===== config.mk =====
export PLATFORM = asap7
export DESIGN_NAME = seg_frame_builder
export DESIGN_NICKNAME = d
export VERILOG_FILES = /design/src/rtl/seg_pkg.sv /design/src/rtl/hex7seg.sv /design/src/rtl/seg_frame_builder.sv
export SDC_FILE = /design/constraint.sdc
export NUM_CORES = 1
export LEC_CHECK = 0
export BUFFER_PORTS_ARGS = -buffer_cell BUFx3_ASAP7_75t_R
export CAP_MARGIN = 5
export CORE_ASPECT_RATIO = 0.9
export CORE_MARGIN = 1.5
export CORE_UTILIZATION = 54
export CORNER = WC
export CTS_CLUSTER_DIAMETER = 15
export CTS_CLUSTER_SIZE = 30
export DETAILED_ROUTE_END_ITERATION = 8
export PLACE_DENSITY = 0.89
export SLEW_MARGIN = 10
export SYNTH_ARGS = -nofsm -noshare
export SYNTH_HDL_FRONTEND = slang
export SYNTH_SLANG_ARGS = --single-unit

===== constraint.sdc =====
# times in ps, capacitances in fF
create_clock -name clk -period 1620 [get_ports clk]
set_input_delay 243 -clock clk [delete_from_list [all_inputs] [get_ports clk]]
set_output_delay 243 -clock clk [all_outputs]
set_load 0.5 [all_outputs]

===== src/rtl/seg_pkg.sv =====
// Shared types and constants for the seven-segment frame builder.
package seg_pkg;

   typedef enum logic [2:0] {
      IDLE,
      ENC,
      ARM,
      PULSE,
      WAIT_LO,
      WAIT_HI
   } state_t;

   // Active-high byte with every segment and the decimal point dark.
   localparam logic [7:0] SEG_OFF = 8'h00;

   // Active-high g..a patterns for hex digits 0..F.
   localparam logic [0:15][6:0] HEX_SEG = {
      7'h3F, 7'h06, 7'h5B, 7'h4F, 7'h66, 7'h6D, 7'h7D, 7'h07,
      7'h7F, 7'h6F, 7'h77, 7'h7C, 7'h39, 7'h5E, 7'h79, 7'h71
   };

endpackage


===== src/rtl/hex7seg.sv =====
// Combinational hex digit to segment byte encoder with blank and polarity control.
module hex7seg
   import seg_pkg::*;
(
   input  logic [3:0] hex_i,
   input  logic       dp_i,
   input  logic       blank_i,
   input  logic       active_low_i,
   output logic [7:0] seg_o
);

   logic [7:0] raw;

   // Blank darkens the whole byte including dp; polarity is applied last.
   always_comb begin
      raw   = blank_i ? SEG_OFF : {dp_i, HEX_SEG[hex_i]};
      seg_o = active_low_i ? ~raw : raw;
   end

endmodule


===== src/rtl/seg_frame_builder.sv =====
// Builds a 64-bit seven-segment frame digit by digit and hands it to a
// serializer with a start pulse and an ser_en handshake guarded by a timeout.
module seg_frame_builder
   import seg_pkg::*;
#(
   parameter int unsigned REFRESH_CYCLES = 100000,
   parameter int unsigned START_WIDTH    = 2,
   parameter int unsigned TIMEOUT_CYCLES = 1024,
   parameter bit          ACTIVE_LOW     = 1'b1
)(
   input  logic        clk,
   input  logic        rst,
   input  logic        upd,
   input  logic [31:0] hex_in,
   input  logic [7:0]  dp_in,
   input  logic [7:0]  blank_in,
   input  logic        ser_en,
   output logic [63:0] pdata,
   output logic        start,
   output logic        busy,
   output logic        err
);

   localparam int unsigned RW   = (REFRESH_CYCLES > 1) ? $clog2(REFRESH_CYCLES) : 1;
   localparam int unsigned CMAX = (START_WIDTH > TIMEOUT_CYCLES) ? START_WIDTH : TIMEOUT_CYCLES;
   localparam int unsigned CW   = $clog2(CMAX + 1);
   localparam logic [7:0]  BYTE_OFF = ACTIVE_LOW ? ~SEG_OFF : SEG_OFF;

   state_t         state_q, state_d;
   logic [RW-1:0]  ref_q;
   logic           tick;
   logic           pend_q, pend_d;
   logic [31:0]    hex_sh_q, hex_wk_q;
   logic [7:0]     dp_sh_q, dp_wk_q;
   logic [7:0]     blank_sh_q, blank_wk_q;
   logic [2:0]     idx_q, idx_d;
   logic [CW-1:0]  cnt_q, cnt_d;
   logic           err_q, err_d;
   logic [63:0]    pdata_q;
   logic           load_wk;
   logic           wr_byte;
   logic [7:0]     enc_byte;

   assign tick = (ref_q == RW'(REFRESH_CYCLES - 1));

   // Free-running refresh counter, wrapping at REFRESH_CYCLES-1.
   always_ff @(posedge clk or posedge rst) begin
      if (rst)       ref_q <= '0;
      else if (tick) ref_q <= '0;
      else           ref_q <= ref_q + 1'b1;
   end

   // Shadow copy of the display inputs, refreshed on every upd regardless of state.
   always_ff @(posedge clk or posedge rst) begin
      if (rst) begin
         hex_sh_q   <= '0;
         dp_sh_q    <= '0;
         blank_sh_q <= '0;
      end else if (upd) begin
         hex_sh_q   <= hex_in;
         dp_sh_q    <= dp_in;
         blank_sh_q <= blank_in;
      end
   end

   // A new request wins over the clear so an upd arriving on the ENC entry
   // edge still yields a follow-up frame with the fresh shadow contents.
   always_comb begin
      pend_d = pend_q;
      if (upd || tick) pend_d = 1'b1;
      else if (load_wk) pend_d = 1'b0;
   end

   // Working copy frozen for the duration of one frame.
   always_ff @(posedge clk or posedge rst) begin
      if (rst) begin
         hex_wk_q   <= '0;
         dp_wk_q    <= '0;
         blank_wk_q <= '0;
      end else if (load_wk) begin
         hex_wk_q   <= hex_sh_q;
         dp_wk_q    <= dp_sh_q;
         blank_wk_q <= blank_sh_q;
      end
   end

   hex7seg u_hex7seg (
      .hex_i        (hex_wk_q[{idx_q, 2'b00} +: 4]),
      .dp_i         (dp_wk_q[idx_q]),
      .blank_i      (blank_wk_q[idx_q]),
      .active_low_i (ACTIVE_LOW),
      .seg_o        (enc_byte)
   );

   // Next-state logic: encode, arm, pulse start, then follow the ser_en handshake.
   always_comb begin
      state_d = state_q;
      idx_d   = idx_q;
      cnt_d   = cnt_q;
      err_d   = err_q;
      load_wk = 1'b0;
      wr_byte = 1'b0;
      case (state_q)
         IDLE: begin
            if (pend_q) begin
               state_d = ENC;
               idx_d   = '0;
               load_wk = 1'b1;
            end
         end
         ENC: begin
            wr_byte = 1'b1;
            idx_d   = idx_q + 3'd1;
            if (idx_q == 3'd7) state_d = ARM;
         end
         ARM: begin
            state_d = PULSE;
            cnt_d   = '0;
         end
         PULSE: begin
            if (cnt_q == CW'(START_WIDTH - 1)) begin
               state_d = WAIT_LO;
               cnt_d   = '0;
            end else begin
               cnt_d = cnt_q + 1'b1;
            end
         end
         WAIT_LO: begin
            if (!ser_en) begin
               state_d = WAIT_HI;
               cnt_d   = '0;
            end else if (cnt_q == CW'(TIMEOUT_CYCLES - 1)) begin
               state_d = IDLE;
               err_d   = 1'b1;
            end else begin
               cnt_d = cnt_q + 1'b1;
            end
         end
         WAIT_HI: begin
            if (ser_en) begin
               state_d = IDLE;
            end else if (cnt_q == CW'(TIMEOUT_CYCLES - 1)) begin
               state_d = IDLE;
               err_d   = 1'b1;
            end else begin
               cnt_d = cnt_q + 1'b1;
            end
         end
         default: state_d = IDLE;
      endcase
   end

   // FSM, counters, sticky error and pending flag.
   always_ff @(posedge clk or posedge rst) begin
      if (rst) begin
         state_q <= IDLE;
         idx_q   <= '0;
         cnt_q   <= '0;
         err_q   <= 1'b0;
         pend_q  <= 1'b0;
      end else begin
         state_q <= state_d;
         idx_q   <= idx_d;
         cnt_q   <= cnt_d;
         err_q   <= err_d;
         pend_q  <= pend_d;
      end
   end

   // Frame register: only ENC writes it, one byte per cycle.
   always_ff @(posedge clk or posedge rst) begin
      if (rst)          pdata_q <= {8{BYTE_OFF}};
      else if (wr_byte) pdata_q[{idx_q, 3'b000} +: 8] <= enc_byte;
   end

   assign pdata = pdata_q;
   assign start = (state_q == PULSE);
   assign busy  = (state_q != IDLE);
   assign err   = err_q;

endmodule

**Word-level counts from Yosys, hierarchy flattened**

Memory sizes are Yosys's and may differ from the RTL's.
Cells that the tools add are included.

- Bits in registers: 196
- Bits in read-only memories: 112
- Input port bits: 52
- Output and inout bits: 67
- Word-level logic and storage cells: 82
- Memories: 1

- Add/subtract/negate cells: 4
- Order comparisons: 2
- Eq/ne operators: 14
- Shift operators: 3
- Mux-type cells: 32
- Bitwise gates (word level): 2
- Reduce and logical (&&, ||, !) cells: 11

Memories:

| memory | words | width | rd ports | clocked after memory_dff | write ports | RTL line | RTL |
|---|---|---|---|---|---|---|---|
| (no name shown) | 16 | 7 | 1 | 0 | 0 | hex7seg.sv:16 | `raw = blank_i ? SEG_OFF : {dp_i, HEX_SEG[hex_i]};` |

Operators by type and width:

| kind | count |
|---|---|
| $bwmux W64 | 1 |
| $shift A8 B8 Y64 const A | 1 |
| $shiftx A8 B8 Y64 | 1 |
| $mux W11 | 4 |
| $pmux W11 S4 | 1 |
| $shiftx A32 B6 Y4 | 1 |
| $mux W3 | 7 |
| $pmux W3 S6 | 1 |
| $add A17 B1 Y17 const B | 1 |
| $eq A17 B17 Y1 const B | 1 |
| $mux W17 | 1 |
| $mux W7 | 2 |
| $add A11 B1 Y11 const B | 1 |
| $eq A11 B1 Y1 const B | 1 |
| $eq A11 B10 Y1 const B | 1 |
| $mux W1 | 10 |
| $eq A3 B3 Y1 const B | 3 |
| $mux W8 | 1 |
| $ne A2 B2 Y1 const B | 4 |
| $neg A6 Y8 | 1 |
| $not A8 Y8 | 1 |
| $bmux W1 S3 | 2 |
| $eq A3 B2 Y1 const B | 2 |
| $pmux W3 S2 | 1 |
| other kinds (14) | 18 |

**Longest topological paths before layout**

Gate-level depths: netlist (run 1).

- Word-level depth: 9
- Mapped depth: 9
- Mapped depth without buffers: 7

**Modules after synthesis**

A second synthesis (run 1) with hierarchy kept.

- Cells, all modules: 915
- Area, all modules: 140.391 um^2

Modules (own cells, without submodules):

| module | times used | cells each | area an instance (um^2) |
|---|---|---|---|
| seg_frame_builder | 1 | 867 | 135.025 |
| hex7seg | 1 | 48 | 5.365 |

**Worst setup path before layout (run 1)**

No wires, ideal clock.

- Kind: reg-to-reg
- Start: reg ref_q[0]
- End: reg ref_q[16]
- Setup time: 36.6 ps
- Arrival: 562.5 ps
- Required time: 1583.4 ps
- Setup slack: 1020.9 ps
- Cell stages (with the launch flop): 8
- Buffers on the path: 0
- Clock period less this slack: 599.1 ps
- Path through: DFFASRHQNx1 > OR5x2 > OR4x2 > OR4x2 > OR4x2 > OR3x1 > XNOR2x1 > NOR2x2

- Cells in the longest elaborated chain, start to end: 2
- Elaborated cells between the ends (all ways): 3

Ends and longest elaborated chain:

| item | RTL line | RTL |
|---|---|---|
| from (decl) | seg_frame_builder.sv:30 | `logic [RW-1:0] ref_q;` |
| from (signal assigned) | seg_frame_builder.sv:50 | `else ref_q <= ref_q + 1'b1;` |
| $add A17 B1 Y17 / $eq A17 B17 Y1 (equally long branches) | seg_frame_builder.sv:50, seg_frame_builder.sv:44 |  |
| $mux W17 * | seg_frame_builder.sv:49 | `else if (tick) ref_q <= '0;` |

Every way passes the cells marked *; elsewhere a longest branch is shown, timed or not.
A chain may end at the register's enable or synchronous reset.

**Worst setup path after layout (run 1)**

- Start: reg idx_q[1]
- End: reg pdata_q[30] (netlist: pdata[30])

- Cells in the longest elaborated chain, start to end: 9
- Elaborated cells between the ends (all ways): 15

Ends and longest elaborated chain:

| item | RTL line | RTL |
|---|---|---|
| from (decl) | seg_frame_builder.sv:36 | `logic [2:0] idx_q, idx_d;` |
| from (signal assigned) | seg_frame_builder.sv:163 | `idx_q <= idx_d;` |
| $shiftx A32 B6 Y4 | seg_frame_builder.sv:88 | `.hex_i (hex_wk_q[{idx_q, 2'b00} +: 4]),` |
| $not A4 Y5 (implied by the code) | hex7seg.sv:16 |  |
| $mem_v2 Z16 W7 | n/a |  |
| $mux W7 (implied by the code) (2 in a row) | hex7seg.sv:16 |  |
| $mux W8 | hex7seg.sv:16 |  |
| $not A8 Y8 | hex7seg.sv:17 | `seg_o = active_low_i ? ~raw : raw;` |
| $shiftx A8 B8 Y64 | seg_frame_builder.sv:173 | `else if (wr_byte) pdata_q[{idx_q, 3'b000} +: 8] <= enc_byte;` |
| $bwmux W64 * | seg_frame_builder.sv:173 |  |
| to (signal assigned) | seg_frame_builder.sv:172 | `if (rst) pdata_q <= {8{BYTE_OFF}};` |
| to (signal, indexed assignment) | seg_frame_builder.sv:173 |  |
| to (decl) | seg_frame_builder.sv:39 | `logic [63:0] pdata_q;` |

Every way passes the cells marked *; elsewhere a longest branch is shown, timed or not. The select of a mux whose other input is x is not followed.

==> impl_results.rst, run 1 <==
.. list-table::
   :header-rows: 1

   * - Metric
     - Value
   * - Final worst-path cycle share
     - 49.4%
   * - Detail Placement HPWL
     - 2.04 mm
   * - Setup slack of the most critical reg-to-reg path
     - 820 ps
   * - CORE AREA
     - 258 µm²
   * - Number of non-filler instances in the completed layout
     - 1,350
   * - Setup tns final
     - 0 ps
   * - Total power per unit cell area
     - 3100 nW/µm²
   * - Hold slack
     - 84.1 ps
   * - Routed wire length
     - 2.77 mm
   * - Register bit count reported by yosys
     - 196
   * - Pin slew with the least headroom to its limit
     - 288 ps
   * - Die extent in x
     - 20.1 µm
   * - Post-CTS setup-driven buffer insertion count
     - 0
   * - TritonCTS Buffers
     - 17
   * - Clock Sink Count
     - 196
   * - Relative area change from synthesis to final layout
     - 17.9%
   * - Diode insertion count for antenna repair
     - 0
   * - Total area of sequential cells
     - 74.3 µm²
   * - Initial Utilization
     - 55.0%
   * - Worst rel slew slack
     - 9.93%
   * - Area share of the leading cell type in the synthesized netlist
     - 52.4%
   * - Required @ worst endpoint
     - 1705 ps
   * - Crit path capture type
     - register
   * - Hold buffer count at cts
     - 0
   * - Detailed-route wire length per cell
     - 2.05 µm
   * - Y dimension of the die
     - 18.4 µm
   * - Die outline area
     - 369 µm²
   * - Time the final worst path needs with I/O delays and setup
     - 800 ps
   * - Netlist cell types
     - 36
   * - Residual antenna-violating net count after detailed routing
     - 0
   * - Largest cells by area after synthesis
     - DFFASRHQNx1_ASAP7_75t_R (52%), OA21x2_ASAP7_75t_R (7.1%), NAND2x1_ASAP7_75t_R (6.0%), AOI21x1_ASAP7_75t_R (4.5%), AND3x1_ASAP7_75t_R (4.1%)
   * - Post-synthesis cell area
     - 142 µm²
   * - Cells after Synth
     - 934
   * - Data arrival time of the critical path
     - 885 ps
   * - Crit path max-delay family
     - buffers and inverters
   * - Unrepaired setup endpoints after global routing
     - no
   * - Via density
     - 7.30
   * - Maximum number of pins on one net before global-route repair
     - 82
   * - Vias
     - 9,854
   * - TritonCTS clock tree
     - done
   * - First-pass DRT Iterations
     - 4
   * - Fraction of layout cells with a size suffix above 1
     - 27.9%
   * - Post-CTS resize count
     - 0
   * - Largest area contributor in the synthesized netlist
     - DFFASRHQNx1_ASAP7_75t_R
   * - Remaining global-route overflow
     - 0
   * - Maximum level of the CTS H-tree
     - 4
   * - Footprint of the multi-input gates
     - 59.6 µm²
   * - Critical-path top delay cell
     - DFFASRHQNx1_ASAP7_75t_R
   * - Crit Path Class
     - register to register
   * - Launching element type of the critical path
     - register
   * - WP buf/inv
     - 2
   * - Number of ports placed on the die boundary
     - 119
   * - Highest attainable clock frequency
     - 1250 MHz
   * - Layout Nets
     - 1,277
   * - Total global-route track usage
     - 9.02%
   * - Worst setup slack before clock tree synthesis
     - 839 ps
   * - Synthesized area per cell
     - 0.152 µm²
   * - Final clock skew
     - 9.10 ps
   * - First-iteration detailed-routing DRC count
     - 337
   * - Final weighted congestion in routability-driven placement
     - 0.558
   * - First-pass GRT wire length
     - 4.45 mm
   * - Leakage
     - 1.55 µW
   * - Ordered cell list for the critical path
     - BUFx2, INVx1, AND2x2, AO221x1, NOR2x1, AND3x1, OAI21x1, AOI22x1
   * - PortBufs
     - 118
   * - Final cell utilization of the core
     - 64.8%
   * - Sequential cell area fraction in the yosys report
     - 52.4%
   * - Clock Path Buffers
     - 2
   * - Rows
     - 56
   * - Result of the run
     - finished clean
   * - Worst IR drop on VDD
     - 1.32 mV
   * - Post-route setup slack
     - 820 ps
   * - Worst-path clk slew
     - 27 ps
   * - Number of fill cells
     - 1,213
   * - Placed Instances
     - 1,318
   * - Root cell of the clock tree
     - BUFx4_ASAP7_75t_R
   * - Count of warnings emitted by yosys
     - 1
   * - Crit-path max cell delay
     - 173 ps
   * - Path category of the worst min-delay check
     - register to register
   * - Skew-Pair Late Insertion Delay
     - 128 ps
   * - MaxCap Viol Count
     - 0
   * - Final Max Slew Viols
     - 0
   * - Total count of hold-check failures in the final report
     - 0
   * - Via count of the first global-routing pass
     - 8,671
   * - # setup viols final
     - 0
   * - DRC viols
     - 0
   * - Critical path peak fanout
     - 26
-- synthesized netlist by cell type (all sizes together) --
library cell    n
OA21           99
AOI211          1
AOI221          3
NAND2          97
OR2            18
NOR3            2
AND5            1
BUF            48
XOR2            6
OA211          11
OAI21          13
AND2           33
XNOR2           5
DFFASRHQN     196
OR5             3
AO22            3
MAJ             1
OR4            12
AND4           14
OA22            6
AO211           1
AOI22          24
AO221           2
AOI21          55
OR3            33
AND3           67
NOR2           29
AO21           49
OA31            1
INV           100
TIEHI           1
-- through the flow --
stage	power [µW]	instance area [µm²]
2_1_floorplan	381	150
3_3_place_gp	427	161
3_5_place_dp	432	161
4_1_cts	519	167
5_1_grt	538	167
6_report	519	167
-- metal layers --
metal	share of wire (%)	track usage [%]	routed length, µm
M7	0	0	0
M6	0	0	0
M5	2.8	2.45	78
M4	13	2.82	361
M3	47	16.7	1300
M2	37	22.7	1030
-- sequential cells by signal, indices dropped and copies added, names as in the netlist --
| register | count |
|---|---|
| ref_q | 17 |
| idx_q | 3 |
| state_q | 3 |
| blank_sh_q | 8 |
| pend_q | 1 |
| pdata | 64 |
| blank_wk_q | 8 |
| hex_wk_q | 32 |
| dp_sh_q | 8 |
| dp_wk_q | 8 |
| cnt_q | 11 |
| hex_sh_q | 32 |
| err | 1 |
-- layout by cell type (no fill, tap or decap), types with 9 or more instances in the layout --
cell and instances:
AND3x1_ASAP7_75t_R 67, OR3x1_ASAP7_75t_R 33, AND4x1_ASAP7_75t_R 14, AO21x1_ASAP7_75t_R 49
AND2x2_ASAP7_75t_R 33, INVx1_ASAP7_75t_R 97, AOI22x1_ASAP7_75t_R 24, OR4x1_ASAP7_75t_R 9
BUFx10_ASAP7_75t_R 18, AOI21x1_ASAP7_75t_R 55, DFFASRHQNx1_ASAP7_75t_R 196, NAND2x1_ASAP7_75t_R 97
OAI21x1_ASAP7_75t_R 13, BUFx3_ASAP7_75t_R 119, NOR2x1_ASAP7_75t_R 28, OR2x2_ASAP7_75t_R 17
OA21x2_ASAP7_75t_R 99, TIEHIx1_ASAP7_75t_R 196, OA211x2_ASAP7_75t_R 11
-- kinds of logic (layout without fill, tap and decap cells) --
group | after synthesis | after routing | share of synthesized area, %
simple gates | 309 | 309 | 19.6
compound gates | 268 | 268 | 21.1
flops | 196 | 196 | 52.4
buf+inv | 148 | 257 | 5.55
xor+xnor | 11 | 11 | 1.25
fa+ha+maj | 1 | 1 | 0.0925
other cells | 1 | 196 | 0.0308
-- path summary, 6_finish.rpt --
kind,from,to,cells after the start
hold reg to reg,pdata[17],pdata[17],1
setup / recovery,idx_q[1],pdata[30],8
max in group asynchronous,rst,pdata[40],3
hold / removal,pdata[17],pdata[17],1
setup reg to reg,idx_q[1],pdata[30],8
min in group asynchronous,rst,cnt_q[1],2
-- report_power, final --
group          switching, µW  internal, µW
clock                   43.9          43.8
sequential              32.7           159
combinational            129           109
-- final cells by class --
class	count	share of cell area, %
clock buffer	20	2.36
inverter	100	2.68
clock inverter	12	1.26
sequential	196	44.4
tie	196	5.13
tap	112	1.95
multi-input combinational	589	35.6
timing repair buffer	125	6.55
Note: power is estimated with default switching activity, not from simulation.
==> inputs of run 2 (changes only) <==
CORE_UTILIZATION = 59   (was 54)
PLACE_DENSITY = 0.92   (was 0.89)
clock period = 780 ps   (was 1620 ps; I/O delays follow)
==> impl_results.rst, run 2 (synthesis gave the netlist of run 1 again) <==
.. list-table::
   :header-rows: 1

   * - Metric
     - Value
   * - Vias
     - 9,657
   * - Setup tns final
     - 0 ps
   * - Hold slack
     - 16.8 ps
   * - First-pass GRT wire length
     - 4.45 mm
   * - Diode insertion count for antenna repair
     - 0
   * - # setup viols final
     - 0
   * - TritonCTS Buffers
     - 17
   * - Clock Path Buffers
     - 2
   * - Worst IR drop on VDD
     - 3.48 mV
   * - Maximum number of pins on one net before global-route repair
     - 91
   * - TritonCTS clock tree
     - done
   * - Worst-path clk slew
     - 30 ps
   * - Crit path max-delay family
     - simple AND/OR/NAND/NOR gates
   * - Layout Nets
     - 1,279
   * - PortBufs
     - 118
   * - Remaining global-route overflow
     - 0
   * - Final Max Slew Viols
     - 0
   * - Routed wire length
     - 2.72 mm
   * - Final weighted congestion in routability-driven placement
     - 0.564
   * - Total power after layout
     - 1070 µW
   * - Residual antenna-violating net count after detailed routing
     - 0
   * - Time the final worst path needs with I/O delays and setup
     - 673 ps
   * - WP depth
     - 7
   * - DRC viols
     - 0
   * - Fraction of power spent switching nets
     - 40.2%
   * - Critical path peak fanout
     - 14
   * - Worst rel slew slack
     - 30.0%
   * - Total count of hold-check failures in the final report
     - 0
   * - Final clock skew
     - 9.30 ps
   * - Fraction of layout cells with a size suffix above 1
     - 28.0%
   * - Root cell of the clock tree
     - BUFx4_ASAP7_75t_R
   * - Post-CTS setup-driven buffer insertion count
     - 0
   * - Cell-internal power
     - 638 µW
   * - Detail Placement HPWL
     - 2.02 mm
   * - Unrepaired setup endpoints after global routing
     - no
   * - Path category of the worst min-delay check
     - primary input to register
   * - Launching element type of the critical path
     - register
   * - Sw power
     - 430 µW
   * - Required @ worst endpoint
     - 867 ps
   * - Highest attainable clock frequency
     - 1490 MHz
   * - Crit Path Class
     - register to register
   * - CORE AREA
     - 238 µm²
   * - Die extent in x
     - 19.3 µm
   * - Y dimension of the die
     - 17.7 µm
   * - Total power per unit cell area
     - 6400 nW/µm²
   * - Number of flip-flops under the largest register name
     - 64
   * - Pin slew with the least headroom to its limit
     - 224 ps
   * - Relative area change from synthesis to final layout
     - 17.8%
   * - Maximum level of the CTS H-tree
     - 4
   * - Number of ports placed on the die boundary
     - 119
   * - Via density
     - 7.16
   * - Clock Sink Count
     - 196
   * - Layout Cell Area excl Fill
     - 167 µm²
   * - Die outline area
     - 343 µm²
   * - Post-CTS resize count
     - 0
   * - Total global-route track usage
     - 9.72%
   * - First-iteration detailed-routing DRC count
     - 256
   * - Rows
     - 54
   * - Initial Utilization
     - 59.7%
   * - WP buf/inv
     - 1
   * - Ordered cell list for the critical path
     - INVx1, AND2x2, AO221x1, NOR2x1, AND3x1, OAI21x1, AOI22x1
   * - First-pass DRT Iterations
     - 3
   * - Skew-Pair Late Insertion Delay
     - 128 ps
   * - Critical-path top delay cell
     - DFFASRHQNx1_ASAP7_75t_R
   * - Hold Path Cell Cnt
     - 2
   * - Placed instance area
     - 161 µm²
   * - Final worst-path cycle share
     - 86.3%
   * - R2R depth
     - 7
   * - Post-route setup slack
     - 107 ps
   * - Data arrival time of the critical path
     - 760 ps
   * - Sequential group share of total power
     - 36.5%
   * - Via count of the first global-routing pass
     - 8,845
   * - MaxCap Viol Count
     - 0
   * - Result of the run
     - finished clean
   * - Detailed-route wire length per cell
     - 2.02 µm
   * - Hold buffer count at cts
     - 0
   * - Clock power frac
     - 16.6%
   * - Most frequent cells in the layout
     - DFFASRHQNx1_ASAP7_75t_R (196), TIEHIx1_ASAP7_75t_R (196), BUFx3_ASAP7_75t_R (120), OA21x2_ASAP7_75t_R (99)
   * - Leakage
     - 1.56 µW
   * - Part of the power in combinational logic
     - 46.9%
   * - Crit-path max cell delay
     - 159 ps
   * - Worst setup slack before clock tree synthesis
     - 123 ps
   * - Crit path capture type
     - register
## run 2: changes by cell type in the layout (fill, tap and decap cells not counted), sizes merged
cell	before	now
BUF	145	144
INV	108	112
CKINVDC	4	3
## run 2: worst paths after layout
path	from	end	slack [ps]
setup / recovery	idx_q[2]	pdata[62]	107
hold / removal	hex_in[28]	hex_sh_q[28]	17
setup reg to reg	idx_q[2]	pdata[62]	107
hold reg to reg	hex_wk_q[19]	hex_wk_q[19]	83
max in group asynchronous	rst	pdata[62]	516
min in group asynchronous	rst	hex_sh_q[9]	24
## run 2: power groups by stage
stage	Clock (µW)	Combinational, µW	Sequential [µW]
2_1_floorplan	0	404	383
3_3_place_gp	0	491	393
3_5_place_dp	0	500	395
4_1_cts	177	501	390
5_1_grt	185	529	395
6_report	177	502	391
## run 2: routing by layer
metal	up-vias	GRT usage [%]	wire length [µm]	part of all wire, %
M1	3545	-	-	-
M2	5274	24.7	1000	37
M3	774	18.4	1300	48
M4	64	2.91	358	13
M5	0	2.06	58	2.1
M6	0	0	0	0
M7	-	0	0	0
## run 2: through the flow
step                std cells  utilization (%)
floorplan                1129                -
global placement         1316             67.9
detailed placement       1316             67.9
CTS                      1348             70.3
global route             1348             70.3
finish                   1348             70.3
## run 2: layout make-up
| class | instances | area [µm²] |
|---|---|---|
| fillers | 1118 | 70.7 |
| well taps | 108 | 3.15 |
| clock buffers | 17 | 3.37 |
| multi-input cells | 589 | 59.6 |
| tie cells | 196 | 8.57 |
| inverters | 100 | 4.58 |
| repair buffers | 127 | 11.2 |
| flip-flops and latches | 196 | 74.3 |
| clock inverters | 15 | 2.30 |
==> inputs of run 3 (changes only) <==
CORE_UTILIZATION = 45   (was 59)
PLACE_DENSITY = 0.76   (was 0.92)
REMOVE_ABC_BUFFERS = 1   (was default)
==> impl_results.rst, run 3 (synthesis gave the netlist of run 1 again) <==
.. list-table::
   :header-rows: 1

   * - Metric
     - Value
   * - Clock power frac
     - 16.6%
   * - Hold slack
     - 15.6 ps
   * - # setup viols final
     - 0
   * - Worst IR drop on VDD
     - 2.29 mV
   * - First-iteration detailed-routing DRC count
     - 295
   * - Routed wire length
     - 2.87 mm
   * - Leakage
     - 1.56 µW
   * - Crit Path Class
     - register to register
   * - Total count of hold-check failures in the final report
     - 0
   * - First-pass GRT wire length
     - 4.60 mm
   * - Launching element type of the critical path
     - register
   * - Clock Sink Count
     - 196
   * - Final Max Slew Viols
     - 0
   * - Most used cell, CP
     - AO21x1_ASAP7_75t_R
   * - Crit path capture type
     - register
   * - DRC viols
     - 0
   * - Initial Utilization
     - 46.1%
   * - Rows
     - 61
   * - Y dimension of the die
     - 19.8 µm
   * - Maximum level of the CTS H-tree
     - 4
   * - Setup tns final
     - 0 ps
   * - Ordered cell list for the critical path
     - BUFx2, AND2x2, AO21x1, AOI211x1, NAND2x1, AND4x1, AO21x1, OA21x2
   * - Relative area change from synthesis to final layout
     - 18.7%
   * - CORE AREA
     - 308 µm²
   * - Worst rel slew slack
     - 19.8%
   * - Layout Nets
     - 1,282
   * - Maximum number of pins on one net before global-route repair
     - 64
   * - WP depth
     - 8
   * - Crit-path max cell delay
     - 122 ps
   * - Sequential group share of total power
     - 36.4%
   * - Critical-path top delay cell
     - BUFx2_ASAP7_75t_R
   * - Skew-Pair Late Insertion Delay
     - 130 ps
   * - Number of flip-flops under the largest register name
     - 64
   * - Hold Path Cell Cnt
     - 2
   * - Placed Instances
     - 1,333
   * - Detail Placement HPWL
     - 2.14 mm
   * - Die extent in x
     - 21.7 µm
   * - Crit path max-delay family
     - simple AND/OR/NAND/NOR gates
   * - TritonCTS Buffers
     - 17
   * - Root cell of the clock tree
     - BUFx4_ASAP7_75t_R
   * - Residual antenna-violating net count after detailed routing
     - 0
   * - Clock Path Buffers
     - 2
   * - Setup slack of the most critical reg-to-reg path
     - 117 ps
   * - R2R depth
     - 8
   * - Post-CTS resize count
     - 0
   * - Unrepaired setup endpoints after global routing
     - no
   * - Final weighted congestion in routability-driven placement
     - 0.570
   * - PortBufs
     - 118
   * - Layout Cell Area excl Fill
     - 168 µm²
   * - Total power per unit cell area
     - 6360 nW/µm²
   * - Cell-internal power
     - 640 µW
   * - Pin slew with the least headroom to its limit
     - 257 ps
   * - Most frequent cells in the layout
     - DFFASRHQNx1_ASAP7_75t_R (196), TIEHIx1_ASAP7_75t_R (196), BUFx3_ASAP7_75t_R (120), OA21x2_ASAP7_75t_R (99)
   * - Result of the run
     - finished clean
   * - Required @ worst endpoint
     - 875 ps
   * - Worst-path clk slew
     - 31 ps
   * - Die outline area
     - 431 µm²
   * - Critical path peak fanout
     - 41
   * - Placed instance area
     - 162 µm²
   * - Highest attainable clock frequency
     - 1510 MHz
   * - MaxCap Viol Count
     - 0
   * - Fraction of power spent switching nets
     - 40.1%
   * - Final worst-path cycle share
     - 85.0%
   * - Hold buffer count at cts
     - 0
   * - Fraction of layout cells with a size suffix above 1
     - 28.2%
   * - Detailed-route wire length per cell
     - 2.10 µm
   * - Part of the power in combinational logic
     - 47.0%
   * - Time the final worst path needs with I/O delays and setup
     - 663 ps
   * - Sw power
     - 430 µW
   * - Vias
     - 9,626
   * - Final cell utilization of the core
     - 54.7%
   * - Via count of the first global-routing pass
     - 8,628
   * - Remaining global-route overflow
     - 0
   * - Final clock skew
     - 10.3 ps
   * - Total global-route track usage
     - 8.09%
   * - Number of non-filler instances in the completed layout
     - 1,365
   * - Post-CTS setup-driven buffer insertion count
     - 0
   * - Via density
     - 7.05
   * - Number of ports placed on the die boundary
     - 119
   * - First-pass DRT Iterations
     - 4
   * - Data arrival time of the critical path
     - 759 ps
   * - Diode insertion count for antenna repair
     - 0
   * - Path category of the worst min-delay check
     - primary input to register
   * - WP buf/inv
     - 1
   * - TritonCTS clock tree
     - done
[run 3: changes by cell type in the layout (fill, tap and decap cells not counted), sizes merged]
cell / delta
BUF: +4
INV: -5
CKINVDC: +4
[run 3: power groups by stage]
stage	Combinational, µW	Sequential, µW	Clock, µW
after global placement	495	394	0
after global routing	531	395	186
after floorplan	381	395	0
after CTS	504	390	179
after detailed placement	504	395	0
final	504	390	178
[run 3: layer usage]
metal	global-route usage, %	part of all wire [%]	wire, µm	up-vias
M4	2.06	9.3	266	68
M1	-	-	-	3551
M3	15.6	48	1370	596
M6	0	0	0	0
M7	0	0	0	-
M5	1.72	2.2	63	0
M2	20.4	41	1170	5411
[run 3: path summary, 6_finish.rpt]
kind	to	from
max	pdata[43]	idx_q[1]
min	hex_sh_q[4]	hex_in[4]
max reg2reg	pdata[43]	idx_q[1]
min reg2reg	hex_wk_q[25]	hex_wk_q[25]
max in group asynchronous	pdata[21]	rst
min in group asynchronous	err	rst
[run 3: stage by stage]
stage / power (µW) / worst slack [ps]
after detailed placement: 898 / 133
final: 1070 / 117
after floorplan: 776 / -700
after global placement: 889 / 145
after CTS: 1070 / 125
after global routing: 1110 / 93.5
[run 3: layout make-up]
class / instances / area [µm²]
Fill cell: 1549 / 139
Multi-Input combinational cell: 589 / 59.6
Sequential cell: 196 / 74.3
Inverter: 100 / 4.48
Tap cell: 122 / 3.56
Tie cell: 196 / 8.57
Clock inverter: 14 / 3.06
Clock buffer: 18 / 3.44
Timing Repair Buffer: 130 / 11.4
